$ cat src/rtl/seven_segment_scanner.sv
// Multiplexed seven-segment display driver.
// Converts a binary value to hex or decimal digits (double dabble for decimal)
// and time-multiplexes them across NUM_DIGITS active-low common-enable displays.
// Ports:
//   clk, rstN           - clock, asynchronous active-low reset
//   value               - binary value to display (sampled at accepted frame start)
//   decimalMode         - 1 = decimal, 0 = hex (sampled with value)
//   blankLeadingZeros   - blank zero digits above the most significant nonzero digit
//   dpMask              - per-digit decimal point, 1 = lit (applied live)
//   sevenSegmentData    - {dp,g,f,e,d,c,b,a}, active low
//   sevenSegmentEnable  - one-cold digit enables, digit 0 rightmost
//   busy                - conversion in progress
//   overflow            - last completed conversion did not fit in NUM_DIGITS
module seven_segment_scanner #(
  parameter int unsigned NUM_DIGITS  = 4,
  parameter int unsigned VALUE_WIDTH = 16,
  parameter int unsigned REFRESH_DIV = 50000
) (
  input  logic                   clk,
  input  logic                   rstN,
  input  logic [VALUE_WIDTH-1:0] value,
  input  logic                   decimalMode,
  input  logic                   blankLeadingZeros,
  input  logic [NUM_DIGITS-1:0]  dpMask,
  output logic [7:0]             sevenSegmentData,
  output logic [NUM_DIGITS-1:0]  sevenSegmentEnable,
  output logic                   busy,
  output logic                   overflow
);

  localparam int unsigned IDX_W      = (NUM_DIGITS > 1) ? $clog2(NUM_DIGITS) : 1;
  localparam int unsigned DIV_W      = $clog2(REFRESH_DIV);
  // Ten BCD digits hold any 32-bit value, so the overflow check is a simple
  // look at the digits above NUM_DIGITS.
  localparam int unsigned BCD_DIGITS = 10;
  localparam int unsigned BCD_W      = 4 * BCD_DIGITS;
  localparam int unsigned SHD_W      = 4 * NUM_DIGITS;
  localparam int unsigned CNT_W      = $clog2(VALUE_WIDTH + 1);

  typedef enum logic [1:0] {
    S_IDLE = 2'd0,
    S_HEX  = 2'd1,
    S_DEC  = 2'd2
  } state_t;

  state_t               state_q, state_n;
  logic [DIV_W-1:0]     div_q;
  logic [IDX_W-1:0]     idx_q;
  logic                 start_pend_q;
  logic [BCD_W-1:0]     bcd_q;
  logic [VALUE_WIDTH-1:0] bin_q;
  logic [CNT_W-1:0]     cnt_q;
  logic [SHD_W-1:0]     shadow_q;
  logic                 shadow_vld_q;

  logic                 div_tc_c;
  logic                 frame_start_c;
  logic                 load_hex_c;
  logic                 load_dec_c;
  logic                 step_c;
  logic                 commit_c;
  logic [BCD_W-1:0]     bcd_adj_c;
  logic [NUM_DIGITS-1:0] lead_zero_c;
  logic [3:0]           cur_nib_c;
  logic                 cur_dp_c;
  logic                 cur_blank_c;
  logic [7:0]           seg_c;
  logic [NUM_DIGITS-1:0] en_c;

  // Active-low glyphs {g,f,e,d,c,b,a}
  function automatic logic [6:0] glyph(input logic [3:0] nib);
    logic [6:0] g;
    case (nib)
      4'h0: g = 7'h40;
      4'h1: g = 7'h79;
      4'h2: g = 7'h24;
      4'h3: g = 7'h30;
      4'h4: g = 7'h19;
      4'h5: g = 7'h12;
      4'h6: g = 7'h02;
      4'h7: g = 7'h78;
      4'h8: g = 7'h00;
      4'h9: g = 7'h10;
      4'hA: g = 7'h08;
      4'hB: g = 7'h03;
      4'hC: g = 7'h46;
      4'hD: g = 7'h21;
      4'hE: g = 7'h06;
      default: g = 7'h0E;
    endcase
    return g;
  endfunction

  // Scan timing: divider terminal count and frame start strobe
  assign div_tc_c      = (div_q == DIV_W'(REFRESH_DIV - 1));
  assign frame_start_c = start_pend_q |
                         (div_tc_c && (idx_q == IDX_W'(NUM_DIGITS - 1)));

  // Divider, digit index and first-edge-after-reset flag
  always_ff @(posedge clk or negedge rstN) begin
    if (!rstN) begin
      div_q        <= '0;
      idx_q        <= '0;
      start_pend_q <= 1'b1;
    end else begin
      start_pend_q <= 1'b0;
      if (div_tc_c) begin
        div_q <= '0;
        if (idx_q == IDX_W'(NUM_DIGITS - 1)) idx_q <= '0;
        else                                 idx_q <= idx_q + IDX_W'(1);
      end else begin
        div_q <= div_q + DIV_W'(1);
      end
    end
  end

  // Conversion FSM state register
  always_ff @(posedge clk or negedge rstN) begin
    if (!rstN) begin
      state_q <= S_IDLE;
      busy    <= 1'b0;
    end else begin
      state_q <= state_n;
      busy    <= (state_n != S_IDLE);
    end
  end

  // Conversion FSM next state; frame starts are only accepted while idle
  always_comb begin
    state_n    = state_q;
    load_hex_c = 1'b0;
    load_dec_c = 1'b0;
    step_c     = 1'b0;
    commit_c   = 1'b0;
    case (state_q)
      S_IDLE: begin
        if (frame_start_c) begin
          if (decimalMode) begin
            state_n    = S_DEC;
            load_dec_c = 1'b1;
          end else begin
            state_n    = S_HEX;
            load_hex_c = 1'b1;
          end
        end
      end
      S_HEX: begin
        commit_c = 1'b1;
        state_n  = S_IDLE;
      end
      S_DEC: begin
        if (cnt_q == CNT_W'(VALUE_WIDTH)) begin
          commit_c = 1'b1;
          state_n  = S_IDLE;
        end else begin
          step_c = 1'b1;
        end
      end
      default: state_n = S_IDLE;
    endcase
  end

  // Double dabble add-3 correction on every BCD digit
  always_comb begin
    bcd_adj_c = bcd_q;
    for (int i = 0; i < int'(BCD_DIGITS); i++) begin
      if (bcd_q[4*i +: 4] >= 4'd5) bcd_adj_c[4*i +: 4] = bcd_q[4*i +: 4] + 4'd3;
    end
  end

  // Conversion datapath; hex loads the value straight into the BCD register
  // so both modes commit through the same path.
  always_ff @(posedge clk or negedge rstN) begin
    if (!rstN) begin
      bcd_q <= '0;
      bin_q <= '0;
      cnt_q <= '0;
    end else if (load_hex_c) begin
      bcd_q <= BCD_W'(value);
    end else if (load_dec_c) begin
      bcd_q <= '0;
      bin_q <= value;
      cnt_q <= '0;
    end else if (step_c) begin
      bcd_q <= BCD_W'({bcd_adj_c, bin_q[VALUE_WIDTH-1]});
      bin_q <= {bin_q[VALUE_WIDTH-2:0], 1'b0};
      cnt_q <= cnt_q + CNT_W'(1);
    end
  end

  // Shadow digits and overflow update together when busy falls
  always_ff @(posedge clk or negedge rstN) begin
    if (!rstN) begin
      shadow_q     <= '0;
      shadow_vld_q <= 1'b0;
      overflow     <= 1'b0;
    end else if (commit_c) begin
      shadow_q     <= bcd_q[SHD_W-1:0];
      shadow_vld_q <= 1'b1;
      overflow     <= |bcd_q[BCD_W-1:SHD_W];
    end
  end

  // Leading-zero map: bit i set when digits i..NUM_DIGITS-1 are all zero
  always_comb begin
    logic zero_run;
    zero_run    = 1'b1;
    lead_zero_c = '0;
    for (int i = int'(NUM_DIGITS) - 1; i >= 0; i--) begin
      zero_run       = zero_run & (shadow_q[4*i +: 4] == 4'd0);
      lead_zero_c[i] = zero_run;
    end
  end

  // Select the currently scanned digit
  always_comb begin
    cur_nib_c   = 4'd0;
    cur_dp_c    = 1'b0;
    cur_blank_c = 1'b0;
    for (int i = 0; i < int'(NUM_DIGITS); i++) begin
      if (idx_q == IDX_W'(i)) begin
        cur_nib_c   = shadow_q[4*i +: 4];
        cur_dp_c    = dpMask[i];
        cur_blank_c = blankLeadingZeros && (i != 0) && lead_zero_c[i];
      end
    end
  end

  // Segment pattern: blank before first commit, dash on overflow
  always_comb begin
    if (!shadow_vld_q)    seg_c = {~cur_dp_c, 7'h7F};
    else if (overflow)    seg_c = {~cur_dp_c, 7'h3F};
    else if (cur_blank_c) seg_c = {~cur_dp_c, 7'h7F};
    else                  seg_c = {~cur_dp_c, glyph(cur_nib_c)};
    en_c = ~(NUM_DIGITS'(1) << idx_q);
  end

  // Registered display outputs; data and enable change on the same edge
  always_ff @(posedge clk or negedge rstN) begin
    if (!rstN) begin
      sevenSegmentData   <= 8'hFF;
      sevenSegmentEnable <= '1;
    end else begin
      sevenSegmentData   <= seg_c;
      sevenSegmentEnable <= en_c;
    end
  end

endmodule

$ cat config.mk
export PLATFORM = ihp-sg13g2
export DESIGN_NAME = seven_segment_scanner
export DESIGN_NICKNAME = d
export VERILOG_FILES = /design/src/rtl/seven_segment_scanner.sv
export SDC_FILE = /design/constraint.sdc
export NUM_CORES = 1
export LEC_CHECK = 0
export ABC_AREA = 1
export BUFFER_PORTS_ARGS = -buffer_cell sg13g2_buf_2
export CAP_MARGIN = 15
export CORE_MARGIN = 35
export CORE_UTILIZATION = 53
export CTS_BUF_LIST = sg13g2_buf_4 sg13g2_buf_8 sg13g2_buf_16
export DETAILED_ROUTE_END_ITERATION = 16
export HOLD_SLACK_MARGIN = 0.02
export PLACE_DENSITY = 0.74
export SETUP_SLACK_MARGIN = 0.4
export SYNTH_ARGS = -nofsm -noshare
export SYNTH_HDL_FRONTEND = slang
export SYNTH_SLANG_ARGS = --single-unit
$ cat constraint.sdc
create_clock -name clk -period 2 [get_ports clk]
set_input_delay 0.5 -clock clk [delete_from_list [all_inputs] [get_ports clk]]
set_output_delay 0.5 -clock clk [all_outputs]
set_load 0.05 [all_outputs]
======== Yosys cells after proc, flatten, opt, wreduce, memory -nomap -nowiden ========
Memories as Yosys holds them, arrays and structs flattened.
Cells that the tools add are included.
storage, ports and cells
  flip-flop bits (word level) ............. 113
  memory bits (read-only) ................. 112
  output and inout port bits .............. 14
  memories ................................ 1
memories
  name              words  bits a word  rd ports  clocked after Yosys merged registers in  wr ports  line  RTL
  (name not given)  16     7            1         0                                        0         73    case (nib)
operators by class
  $add $sub $neg .......................... 13
  order comparisons ....................... 10
  equality and inequality tests ........... 7
  shifts and indexed selects .............. 1
  muxes and demuxes ....................... 47
  bitwise operators ....................... 6
  reductions and logical operators ........ 14
operators by type and width
  kind                                                                number
  two-way mux 40 bit                                                  3
  two-way mux 4 bit                                                   13
  two-way mux 16 bit                                                  3
  greater-or-equal comparator 4 x 3 -> 1 bit (second input constant)  10
  adder 4 x 2 -> 4 bit (second input constant)                        9
  OR reduction 24 bit                                                 1
  two-way mux 7 bit                                                   3
  adder 16 x 1 -> 16 bit (second input constant)                      1
  equality test 16 bit (second input constant)                        1
  two-way mux 1 bit                                                   16
  zero test 4 bit                                                     3
  two-way mux 5 bit                                                   2
  two-way mux 2 bit                                                   4
  equality test 2 bit (second input constant)                         3
  adder 5 x 1 -> 5 bit (second input constant)                        1
  equality test 5 bit (second input constant)                         1
  equality test 2 x 1 -> 1 bit (second input constant)                2
  logical AND 1 bit                                                   4
  zero test 2 bit                                                     2
  inverter 4 bit                                                      1
  one-hot mux 2 bit (2 select lines)                                  1
  nonzero test 2 bit                                                  2
  left shift 1 x 2 -> 4 bit (first input constant)                    1
  adder 3 x 2 -> 3 bit (second input constant)                        1
  8 further kinds                                                     10

======== Logic depth before layout (Yosys ltp) ========
Gate-level depths: netlist of run 1.
  depth in word-level cells ............... 10
  gate-level depth with buffers ........... 12

======== Least setup slack after synthesis of run 1 ========
No wires, ideal clock.
  kind .................................... reg2reg
  from .................................... reg div_q[0]
  to ...................................... reg bin_q[13]
  setup time .............................. 0.125 ns
  arrival ................................. 1.290 ns
  required time ........................... 1.875 ns
  slack ................................... 0.585 ns
  stages on the path, launching flop included .. 13
  period minus slack after synthesis ...... 1.415 ns
  path through ............................ dfrbpq_1 nand2_2 nor3_2 nand4_1 buf_2 o21ai_1 nand2_1 buf_2 nor2b_2 inv_1 buf_2 nor2_1 a21oi_1
on the way
  cells in the longest elaborated chain, start to end .. 7
  elaborated cells on any way between the ends .. 11
RTL lines
  what                                                                          line  RTL
  from (decl)                                                                   47    logic [DIV_W-1:0] div_q;
  from (signal assigned)                                                        112   div_q <= div_q + DIV_W'(1);
  equality test 16 bit (*)                                                      95    assign div_tc_c = (div_q == DIV_W'(REFRESH_DIV - 1));
  logical AND 1 bit (*)                                                         97    (div_tc_c && (idx_q == IDX_W'(NUM_DIGITS - 1)));
  OR 1 bit (*)                                                                  96    assign frame_start_c = start_pend_q |
  two-way mux 1 bit                                                             137   if (frame_start_c) begin
  two-way mux 1 bit                                                             135   case (state_q)
  nonzero test 2 bit (no source line) / inverter 1 bit (equally long branches)  --
  AND reduction 2 bit (no source line)                                          --
  to (signal assigned)                                                          182   bin_q <= value;
  to (signal assigned)                                                          186   bin_q <= {bin_q[VALUE_WIDTH-2:0], 1'b0};
  to (decl)                                                                     51    logic [VALUE_WIDTH-1:0] bin_q;
Every way passes the cells marked *; elsewhere a longest branch is shown, timed or not.
A chain may end at the register's enable or synchronous reset.

======== Final worst setup path of run 1 ========
  from .................................... reg div_q[0]
  to ...................................... reg div_q[14]
on the way
  cells in the longest elaborated chain, start to end .. 2
  elaborated cells on any way between the ends .. 3
RTL lines
  what                                                                   line     RTL
  adder 16 x 1 -> 16 bit / equality test 16 bit (equally long branches)  112, 95
  two-way mux 16 bit (*)                                                 107      if (div_tc_c) begin
Marked as above.

==> results of run 1 <==
per-layer routing:
metal	routed length, um	global-route usage	share of wire	vias to the layer above
Metal1	-	-	-	2557
Metal2	9700	0.138	0.51	2191
Metal3	8550	0.0934	0.45	139
Metal4	757	0.000406	0.040	2
Metal5	14	0	0.00074	-
timing repair:
item,4_1_cts,5_1_grt
endpoints found under the setup margin,59,68
resized for setup,8,33
setup buffers,6,16
pin swaps,5,13
worst paths after layout:
| kind | from | to |
|---|---|---|
| max | div_q[0] | div_q[14] |
| min in group asynchronous | rstN | shadow_q[6] |
| max in group asynchronous | rstN | div_q[3] |
| min reg2reg | div_q[0] | div_q[0] |
| min | value[5] | bcd_q[5] |
| max reg2reg | div_q[0] | div_q[14] |
critical path, stage by stage, from the launching register on:
cell and delay (ns):
dfrbpq_2 0.20, nand2_2 0.06, nor3_2 0.11, buf_1 0.12, nand4_1 0.16, nor3_2 0.19
nand3_1 0.21, nor3_2 0.16, buf_1 0.11, nor2_1 0.04, nor2_1 0.07
logic make-up after synthesis:
kind of cell | after synthesis | synth area share
DFF | 113 | 0.543
other | 1 | 0.000711
buffers and inverters | 129 | 0.0743
and+or+nand+nor | 247 | 0.196
xor gates and xnor gates | 26 | 0.0370
muxes | 6 | 0.0107
AOI/OAI and AO/OA | 154 | 0.139
registers in the layout, summed over array words and instances (netlist names):
name and flops:
bcd_q 40, bin_q 16, busy 1, cnt_q 5
div_q 16, idx_q 2, overflow 1, sevenSegmentData 8
sevenSegmentEnable 4, shadow_q 16, shadow_vld_q 1, start_pend_q 1
state_q 2
per-stage QoR:
stage | cell area, um2 | util | instances
final | 12400 | 0.675 | 823
after global routing | 12400 | 0.675 | 823
after CTS | 12100 | 0.660 | 807
after detailed placement | 10700 | 0.586 | 737
after global placement | 10700 | 0.586 | 737
after floorplan | 10200 | - | 676
area by class of cell:
| cell class | instances | area, um2 |
|---|---|---|
| tie cells | 1 | 7.26 |
| clock inverters | 15 | 81.6 |
| inverters | 103 | 573 |
| fillers | 839 | 5930 |
| repair buffers | 109 | 987 |
| multi-input cells | 433 | 3960 |
| flip-flops and latches | 113 | 5540 |
| clock buffers | 49 | 1200 |
synth_stat cells:
| cell type | count |
|---|---|
| nand2b_1 | 10 |
| a221oi_1 | 1 |
| and3_1 | 1 |
| nand4_1 | 2 |
| nor3_2 | 3 |
| a22oi_1 | 7 |
| nand2_1 | 91 |
| dfrbpq_1 | 113 |
| nor2b_2 | 2 |
| a21oi_1 | 57 |
| nor2_2 | 1 |
| o21ai_1 | 89 |
| nand2_2 | 3 |
| tiehi | 1 |
| mux2_1 | 6 |
| nor3_1 | 17 |
| buf_2 | 5 |
| nor2b_1 | 11 |
| nor2_1 | 75 |
| xor2_1 | 2 |
| buf_1 | 21 |
| and2_1 | 3 |
| inv_1 | 103 |
| xnor2_1 | 24 |
| nand3_1 | 18 |
| nor4_1 | 10 |
where the power goes:
group	switching, mW	internal, mW
Combinational	1.54	0.960
Clock	0.818	1.83
Sequential	0.317	4.14
==> impl_metrics.csv, run 1 <==
group,metric,value,unit
synthesis,synth_area_leader_cell,"dfrbpq_1",
route,dr.first_iter.drc_count,300,
die,rows,35,
timing,final.setup.tns,0,ns
die,die_h,209,um
synthesis,synth-seq-cells,113,
cells_and_area,num_antenna_cells,0,
clock_tree,cts_buffer_depth,3,
cells_and_area,area_growth,21.1,%
synthesis,synth_cell_types,26,
synthesis,yosys_warnings,1,
min_path,hold_class,"in -> reg",
die,die_area,43600,um2
clock_tree,cts_tree,"built",
setup_path,cp-end-kind,"flip-flop",
route,wl_per_cell,23.1,um
timing,maxSlewViolCount,0,
synthesis,synthDominantCellAreaShare,0.543,
global_route,track_usage,0.0567,
run_status,violations,"fanout limit",
synthesis,synthTopCellsByArea,"dfrbpq_1 54%, o21ai_1 7.9%, nand2_1 6.5%",
cells_and_area,mostFrequentLayoutCells,"115 x inv_1, 109 x dfrbpq_1, 89 x o21ai_1, 88 x nand2_1, 72 x nor2_1",
route,drtAntennaViolNets,0,
synthesis,synth_area,10200,um2
clock_tree,cts_buffers,49,
setup_path,cp.required,2.43,ns
power,p_per_area,778,nW/um2
clock_tree,worst_setup_hold_path_clk_slew,0.04,ns
setup_path,path_max_fanout,4,
flow_run,drv_cap,0,
global_route,antenna_found_initial,0,
setup_path,worstSetupStartpointType,"flip-flop",
place,gp_congestion,0.518,
die,tap_cells,0,
timing,min_period,1.54,ns
global_route,grt_max_degree,17,
route,route.detailed.drc,0,
route,totalWireLength,19.0,mm
timing,skew,0.00952,ns
setup_path,r2r_cells,10,
power,p_leak,460,nW
route,viasPerCell,5.94,
global_route,grt_pass1_vias,4815,
place,dp_hpwl,13.5,mm
timing,finalCritPeriodShare,0.772,
clock_tree,insertion_delay,0.55,ns
timing,drv_fanout,1,
global_route,grt_overflow,0,
route,num_vias,4889,
clock_tree,postCtsHoldBufs,0,
timing,fmax,647,MHz
setup_path,cp.arrival,1.97,ns
place,place_ws,0.245,ns
cells_and_area,final_layout_size_suffix_gt1_frac,0.159,
timing,rsz0062_at_grt,"yes",
timing,worst_slew_pin_slew,0.330,ns
synthesis,yosysSeqAreaShare,0.543,
clock_tree,htreeDepth,5,
synthesis,synth_area_per_cell,15.1,um2
die,core_area,18300,um2
min_path,whs_path_depth,3,
run_status,status,"finished with violations",
timing,timing.final.ws_setup,0.455,ns
cells_and_area,nets,834,
die,die_w,209,um
global_route,grt_pass1_wl,29.1,mm
die,ios,38,
clock_tree,clock-sinks,113,
setup_path,regToRegSetupSlack,0.46,ns
timing,hold_viol_final,0,
power,vdd_drop_max,9.24,mV
power,power,9.61,mW
route,first_pass_iters,4,
timing,finalHoldWorstSlack,0.134,ns
die,start_util,0.558,
setup_path,setup.worst_path.class,"reg -> reg",
timing,setup_viol,0,
cells_and_area,final_common_cell,"inv_1",
clock_tree,cts_root_buffer,"buf_4",
place,port_buffers,37,
timing,maxSlewHeadroom,0.868,
synthesis,syn-num-nets,700,
synthesis,syn-instance-count,676,
Note: power is estimated with default switching activity, not from simulation.
==> run 2, diff against run 1 <==
Settings changed: PLACE_DENSITY 0.74 to 0.77.
Clock period 2 ns to 1.3 ns, I/O delays scaled along.
==> run 2 against run 1 <==
Net effect: the run ends with fanout limit, setup timing unresolved; clock skew grew 0.0054 ns; routed wire length is 28% higher; sequential cell count did not move; non-clock buffer count up 116; sequential power rose by 56%; first-iteration DRC count increased by 35%; largest cell class unchanged; cell count grew 14%; via count grew 16%; highest routed layer unchanged; critical path depth grew 3; largest power group unchanged; register-to-register slack worse by 0.81 ns; maximum frequency decreased by 6.6%; sequential share of layout area decreased by 7.3 points; critical path type unchanged.
==> impl_metrics.csv, run 2 (synthesis gave the netlist of run 1 again) <==
group,metric,value,unit
power,p_per_area,1110,nW/um2
timing,min_period,1.65,ns
global_route,grt_overflow,0,
timing,rsz0062_at_grt,"yes",
place,port_buffers,37,
setup_path,path_cells,"nand2_2 > nor3_2 > nand4_1 > o21ai_1 > nand2_1 > buf_1 > nor2b_2 > buf_2 > buf_8 > inv_8 > buf_8 > nor2_2 > a21oi_2",
min_path,hold_class,"in -> async",
cells_and_area,area_growth,45.0,%
die,tap_cells,0,
timing,drv_fanout,1,
setup_path,worstSetupStartpointType,"flip-flop",
route,viasPerCell,6.06,
global_route,antenna_found_initial,0,
global_route,grt_pass1_vias,5384,
route,num_vias,5695,
setup_path,setup.worst_path.class,"reg -> reg",
global_route,track_usage,0.0675,
route,totalWireLength,24.3,mm
timing,fmax,605,MHz
power,power,16.5,mW
flow_run,drv_cap,0,
timing,maxSlewHeadroom,0.867,
cells_and_area,mostFrequentLayoutCells,"101 x dfrbpq_1, 96 x buf_1, 90 x inv_1, 89 x o21ai_1, 57 x nand2_1",
clock_tree,clock-sinks,113,
route,route.detailed.drc,0,
clock_tree,cts_root_buffer,"buf_4",
route,first_pass_iters,5,
clock_tree,cts_buffer_depth,3,
global_route,grt_pass1_wl,34.3,mm
run_status,status,"finished with violations",
timing,hold_viol_final,0,
place,gp_congestion,0.518,
global_route,grt_max_degree,17,
setup_path,cpMostUsedCell,"buf_8",
die,die_h,209,um
timing,setup_viol,77,
place,dp_hpwl,14.2,mm
cells_and_area,final_layout_size_suffix_gt1_frac,0.337,
die,die_area,43600,um2
die,ios,38,
setup_path,crit_slowest_cell,"nand4_1",
timing,worst_slew_pin_slew,0.334,ns
die,start_util,0.558,
clock_tree,worst_setup_hold_path_clk_slew,0.04,ns
route,drtAntennaViolNets,0,
die,core_area,18300,um2
setup_path,cp.arrival,2.09,ns
setup_path,path_max_fanout,4,
timing,skew,0.0149,ns
timing,finalCritPeriodShare,1.27,
timing,timing.final.ws_setup,-0.353,ns
cells_and_area,top_register,"bcd_q",
cells_and_area,nets,950,
route,dr.first_iter.drc_count,406,
setup_path,cp-end-kind,"flip-flop",
die,rows,35,
place,place_ws,-0.200,ns
cells_and_area,final_common_cell,"dfrbpq_1",
route,wl_per_cell,25.9,um
clock_tree,cts_buffers,49,
run_status,violations,"fanout limit, setup timing",
cells_and_area,num_antenna_cells,0,
clock_tree,cts_tree,"built",
die,die_w,209,um
power,vdd_drop_max,17.3,mV
clock_tree,insertion_delay,0.56,ns
power,p_leak,384,nW
timing,maxSlewViolCount,0,
timing,final.setup.tns,-20.02,ns
clock_tree,htreeDepth,5,
setup_path,max_stage_delay,0.22,ns
cells_and_area,largest_reg_flops,40,
setup_path,cp.required,1.74,ns
==> run 2: worst paths after layout <==
kind / slack, ns / start / endpoint / cells after the start
min: 0.06 / rstN / bin_q[0] / 1
max: -0.35 / div_q[8] / bin_q[12] / 13
min in group clk: 0.06 / decimalMode / state_q[0] / 3
max reg2reg: -0.35 / div_q[8] / bin_q[12] / 13
min reg2reg: 0.30 / shadow_vld_q / sevenSegmentData[6] / 2
max in group asynchronous: 0.86 / rstN / bcd_q[39] / 3
==> run 2: repair_timing <==
item                                    CTS  global route
hold buffers                             20             0
gates resized for setup                 131            63
setup buffers                            57            16
endpoints found under the setup margin  115           118
hold endpoints to repair                 32             0
pin swaps                                26            22
==> run 2: critical path: cells and delay by family, from the launching register on <==
family	cells	cell delay, ns
buffers and inverters	5	0.37
AO/OA/AOI/OAI	2	0.23
AND/OR/NAND/NOR	6	0.73
flip-flops	1	0.20
==> run 2: stage by stage <==
| step | util | hold slack [ns] | cells | area [um2] |
|---|---|---|---|---|
| after global placement | 0.629 | 0.284 | 782 | 11500 |
| final | 0.809 | 0.0614 | 939 | 14800 |
| after floorplan | - | 0.244 | 676 | 10700 |
| after global routing | 0.809 | 0.0426 | 939 | 14800 |
| after detailed placement | 0.629 | 0.285 | 782 | 11500 |
| after CTS | 0.782 | 0.0514 | 923 | 14300 |
==> run 2: where the power goes <==
group	internal [mW]	switching, mW
clock	2.81	1.30
combinational	2.49	2.92
sequential	6.39	0.548
==> run 2: routing by layer <==
metal / track usage / routed length (um) / vias to the layer above / part of all wire
Metal4: 0.00244 / 1590 / 6 / 0.065
Metal1: - / - / 2794 / -
Metal3: 0.0995 / 9320 / 277 / 0.38
Metal2: 0.177 / 13400 / 2618 / 0.55
Metal5: 0 / 15 / - / 0.00062
==> run 2: cell type report <==
class	instances	area, um2
inverters	103	655
flip-flops and latches	113	5560
multi-input cells	433	4420
clock buffers	49	1200
clock inverters	15	81.6
repair buffers	225	2870
tie cells	1	7.26
fillers	577	3490
==> run 3, diff against run 2 <==
Settings changed: CTS_BUF_LIST sg13g2_buf_4 sg13g2_buf_8 sg13g2_buf_16 to sg13g2_buf_8, HOLD_SLACK_MARGIN 0.02 to 0.15.
==> run 3 against run 2 <==
Net effect: the flow still finishes with violations (fanout limit, setup timing); sequential share of layout area up 1.5 points; die area stayed put; worst setup slack better by 0.058 ns; non-clock buffer count down 37; critical path depth shrank 1; total power decreased by 1.1%; register-to-register slack better by 0.06 ns; critical endpoint is now bin_q[10]; largest cell class unchanged.
==> impl_metrics.csv, run 3 (synthesis gave the netlist of run 1 again) <==
group,metric,value,unit
cells_and_area,top_register,"bcd_q",
die,core_area,18300,um2
setup_path,cp-end-kind,"flip-flop",
die,die_w,209,um
cells_and_area,finish.instance_area,14200,um2
clock_tree,htreeDepth,5,
die,tap_cells,0,
timing,skew,0.00874,ns
flow_run,drv_cap,0,
route,first_pass_iters,4,
global_route,grt_max_degree,17,
timing,finalCritPeriodShare,1.23,
die,ios,38,
min_path,hold_class,"in -> reg",
clock_tree,insertion_delay,0.30,ns
timing,drv_fanout,1,
route,drtAntennaViolNets,0,
timing,maxSlewViolCount,0,
power,power,16.3,mW
clock_tree,worst_setup_hold_path_clk_slew,0.02,ns
place,dpl_cell_area,11500,um2
setup_path,max_stage_delay,0.22,ns
cells_and_area,instances_no_fill,902,
place,dp_hpwl,14.2,mm
cells_and_area,largest_reg_flops,40,
timing,min_period,1.60,ns
setup_path,path_max_fanout,6,
clock_tree,cts_buffers,49,
setup_path,crit_slowest_cell,"nand4_1",
cells_and_area,num_antenna_cells,0,
route,viasPerCell,5.91,
clock_tree,cts_buffer_depth,3,
power,power.internal,11.6,mW
route,totalWireLength,22.0,mm
run_status,status,"finished with violations",
setup_path,cp.required,1.47,ns
place,gp_congestion,0.518,
timing,fmax,627,MHz
power,power_frac_clock,0.251,
global_route,antenna_found_initial,0,
timing,maxSlewHeadroom,0.904,
cells_and_area,fillers,655,
clock_tree,postCtsHoldBufs,0,
power,p_sw,4.66,mW
power,p_leak,404,nW
route,wl_per_cell,24.4,um
timing,rsz0062_at_grt,"yes",
setup_path,setup.worst_path.class,"reg -> reg",
global_route,track_usage,0.0646,
clock_tree,cts_tree,"built",
timing,setup_viol,72,
power,vdd_drop_max,12.1,mV
die,start_util,0.558,
cells_and_area,mostFrequentLayoutCells,"106 x dfrbpq_1, 92 x inv_1, 89 x o21ai_1, 89 x buf_8, 87 x buf_1",
timing,final.setup.tns,-15.84,ns
cells_and_area,area_growth,39.2,%
die,die_area,43600,um2
route,dr.first_iter.drc_count,316,
setup_path,path_cells,"nand2_2 > nor3_2 > nand4_1 > o21ai_1 > nand2_1 > buf_2 > nor2b_2 > buf_2 > nor2_2 > inv_2 > buf_8 > o21ai_1",
setup_path,worstSetupStartpointType,"flip-flop",
place,port_buffers,37,
cells_and_area,final_layout_size_suffix_gt1_frac,0.331,
route,num_vias,5327,
global_route,grt_pass1_vias,5194,
route,route.detailed.drc,0,
die,rows,35,
power,power_switching_share,0.286,
setup_path,cp.arrival,1.77,ns
clock_tree,cts_root_buffer,"buf_8",
timing,hold_viol_final,0,
cells_and_area,nets,913,
global_route,grt_overflow,0,
power,p_comb_frac,0.322,
power,seq_power_share,0.427,
global_route,grt_pass1_wl,32.9,mm
die,die_h,209,um
timing,worst_slew_pin_slew,0.240,ns
run_status,violations,"fanout limit, setup timing",
timing,timing.final.ws_setup,-0.295,ns
place,dp.cells,782,
clock_tree,clock-sinks,113,
power,p_per_area,1150,nW/um2
cells_and_area,final_common_cell,"dfrbpq_1",
-- run 3: changes by cell type in the layout (fill, tap and decap cells not counted), sizes merged --
cell / change
buf: -17
dlygate4sd3: -20
-- run 3: final cells by class --
| class | count | area (um2) | area share |
|---|---|---|---|
| Clock buffer | 49 | 1160 | 0.0814 |
| Multi-Input combinational cell | 433 | 4410 | 0.311 |
| Clock inverter | 15 | 81.6 | 0.00575 |
| Tie cell | 1 | 7.26 | 0.000511 |
| Timing Repair Buffer | 188 | 2350 | 0.166 |
| Inverter | 103 | 644 | 0.0454 |
| Sequential cell | 113 | 5550 | 0.391 |
-- run 3: worst paths after layout --
kind / start / to / slack [ns] / depth (start not counted)
worst max-delay path: div_q[9] / bin_q[10] / -0.30 / 12
worst min-delay path: value[5] / bcd_q[5] / 0.21 / 3
worst max register to register: div_q[9] / bin_q[10] / -0.30 / 12
worst min register to register: bin_q[3] / bin_q[3] / 0.30 / 2
max in group asynchronous: rstN / bcd_q[37] / 0.61 / 3
min in group asynchronous: rstN / bin_q[0] / 0.33 / 1
-- run 3: per-stage QoR --
| stage | utilization | setup slack, ns | hold slack (ns) |
|---|---|---|---|
| floorplan | - | -0.100 | 0.244 |
| global placement | 0.629 | -0.116 | 0.284 |
| detailed placement | 0.629 | -0.200 | 0.285 |
| global route | 0.777 | -0.416 | 0.193 |
| CTS | 0.752 | -0.179 | 0.191 |
| finish | 0.777 | -0.295 | 0.213 |
-- run 3: critical path, delay by kind of cell, from the launching register on --
| kind | cells | cell delay [ns] |
|---|---|---|
| AOI/OAI and AO/OA | 2 | 0.28 |
| buffers and inverters | 4 | 0.33 |
| DFF | 1 | 0.20 |
| and+or+nand+nor | 6 | 0.67 |
-- run 3: power groups by stage --
stage               logic, mW  clock network [mW]  registers [mW]
finish                   5.25                4.09            6.95
global route             5.69                4.28            7.04
CTS                      4.82                4.07            6.93
detailed placement       4.10                   0            6.94
global placement         3.93                   0            6.90
floorplan                3.08                   0            6.82
-- run 3: timing repair --
item	in CTS	in global routing
pin swaps	31	27
setup endpoints to repair	115	117
resized for setup	125	51
setup buffers	43	13
-- run 3: layer usage --
layer,routed length [um],global-route usage,share of wire,up-vias
Metal5,0,0,0,-
Metal4,998,0.000304,0.045,0
Metal3,9040,0.100,0.41,175
Metal2,11900,0.165,0.54,2440
Metal1,-,-,-,2712
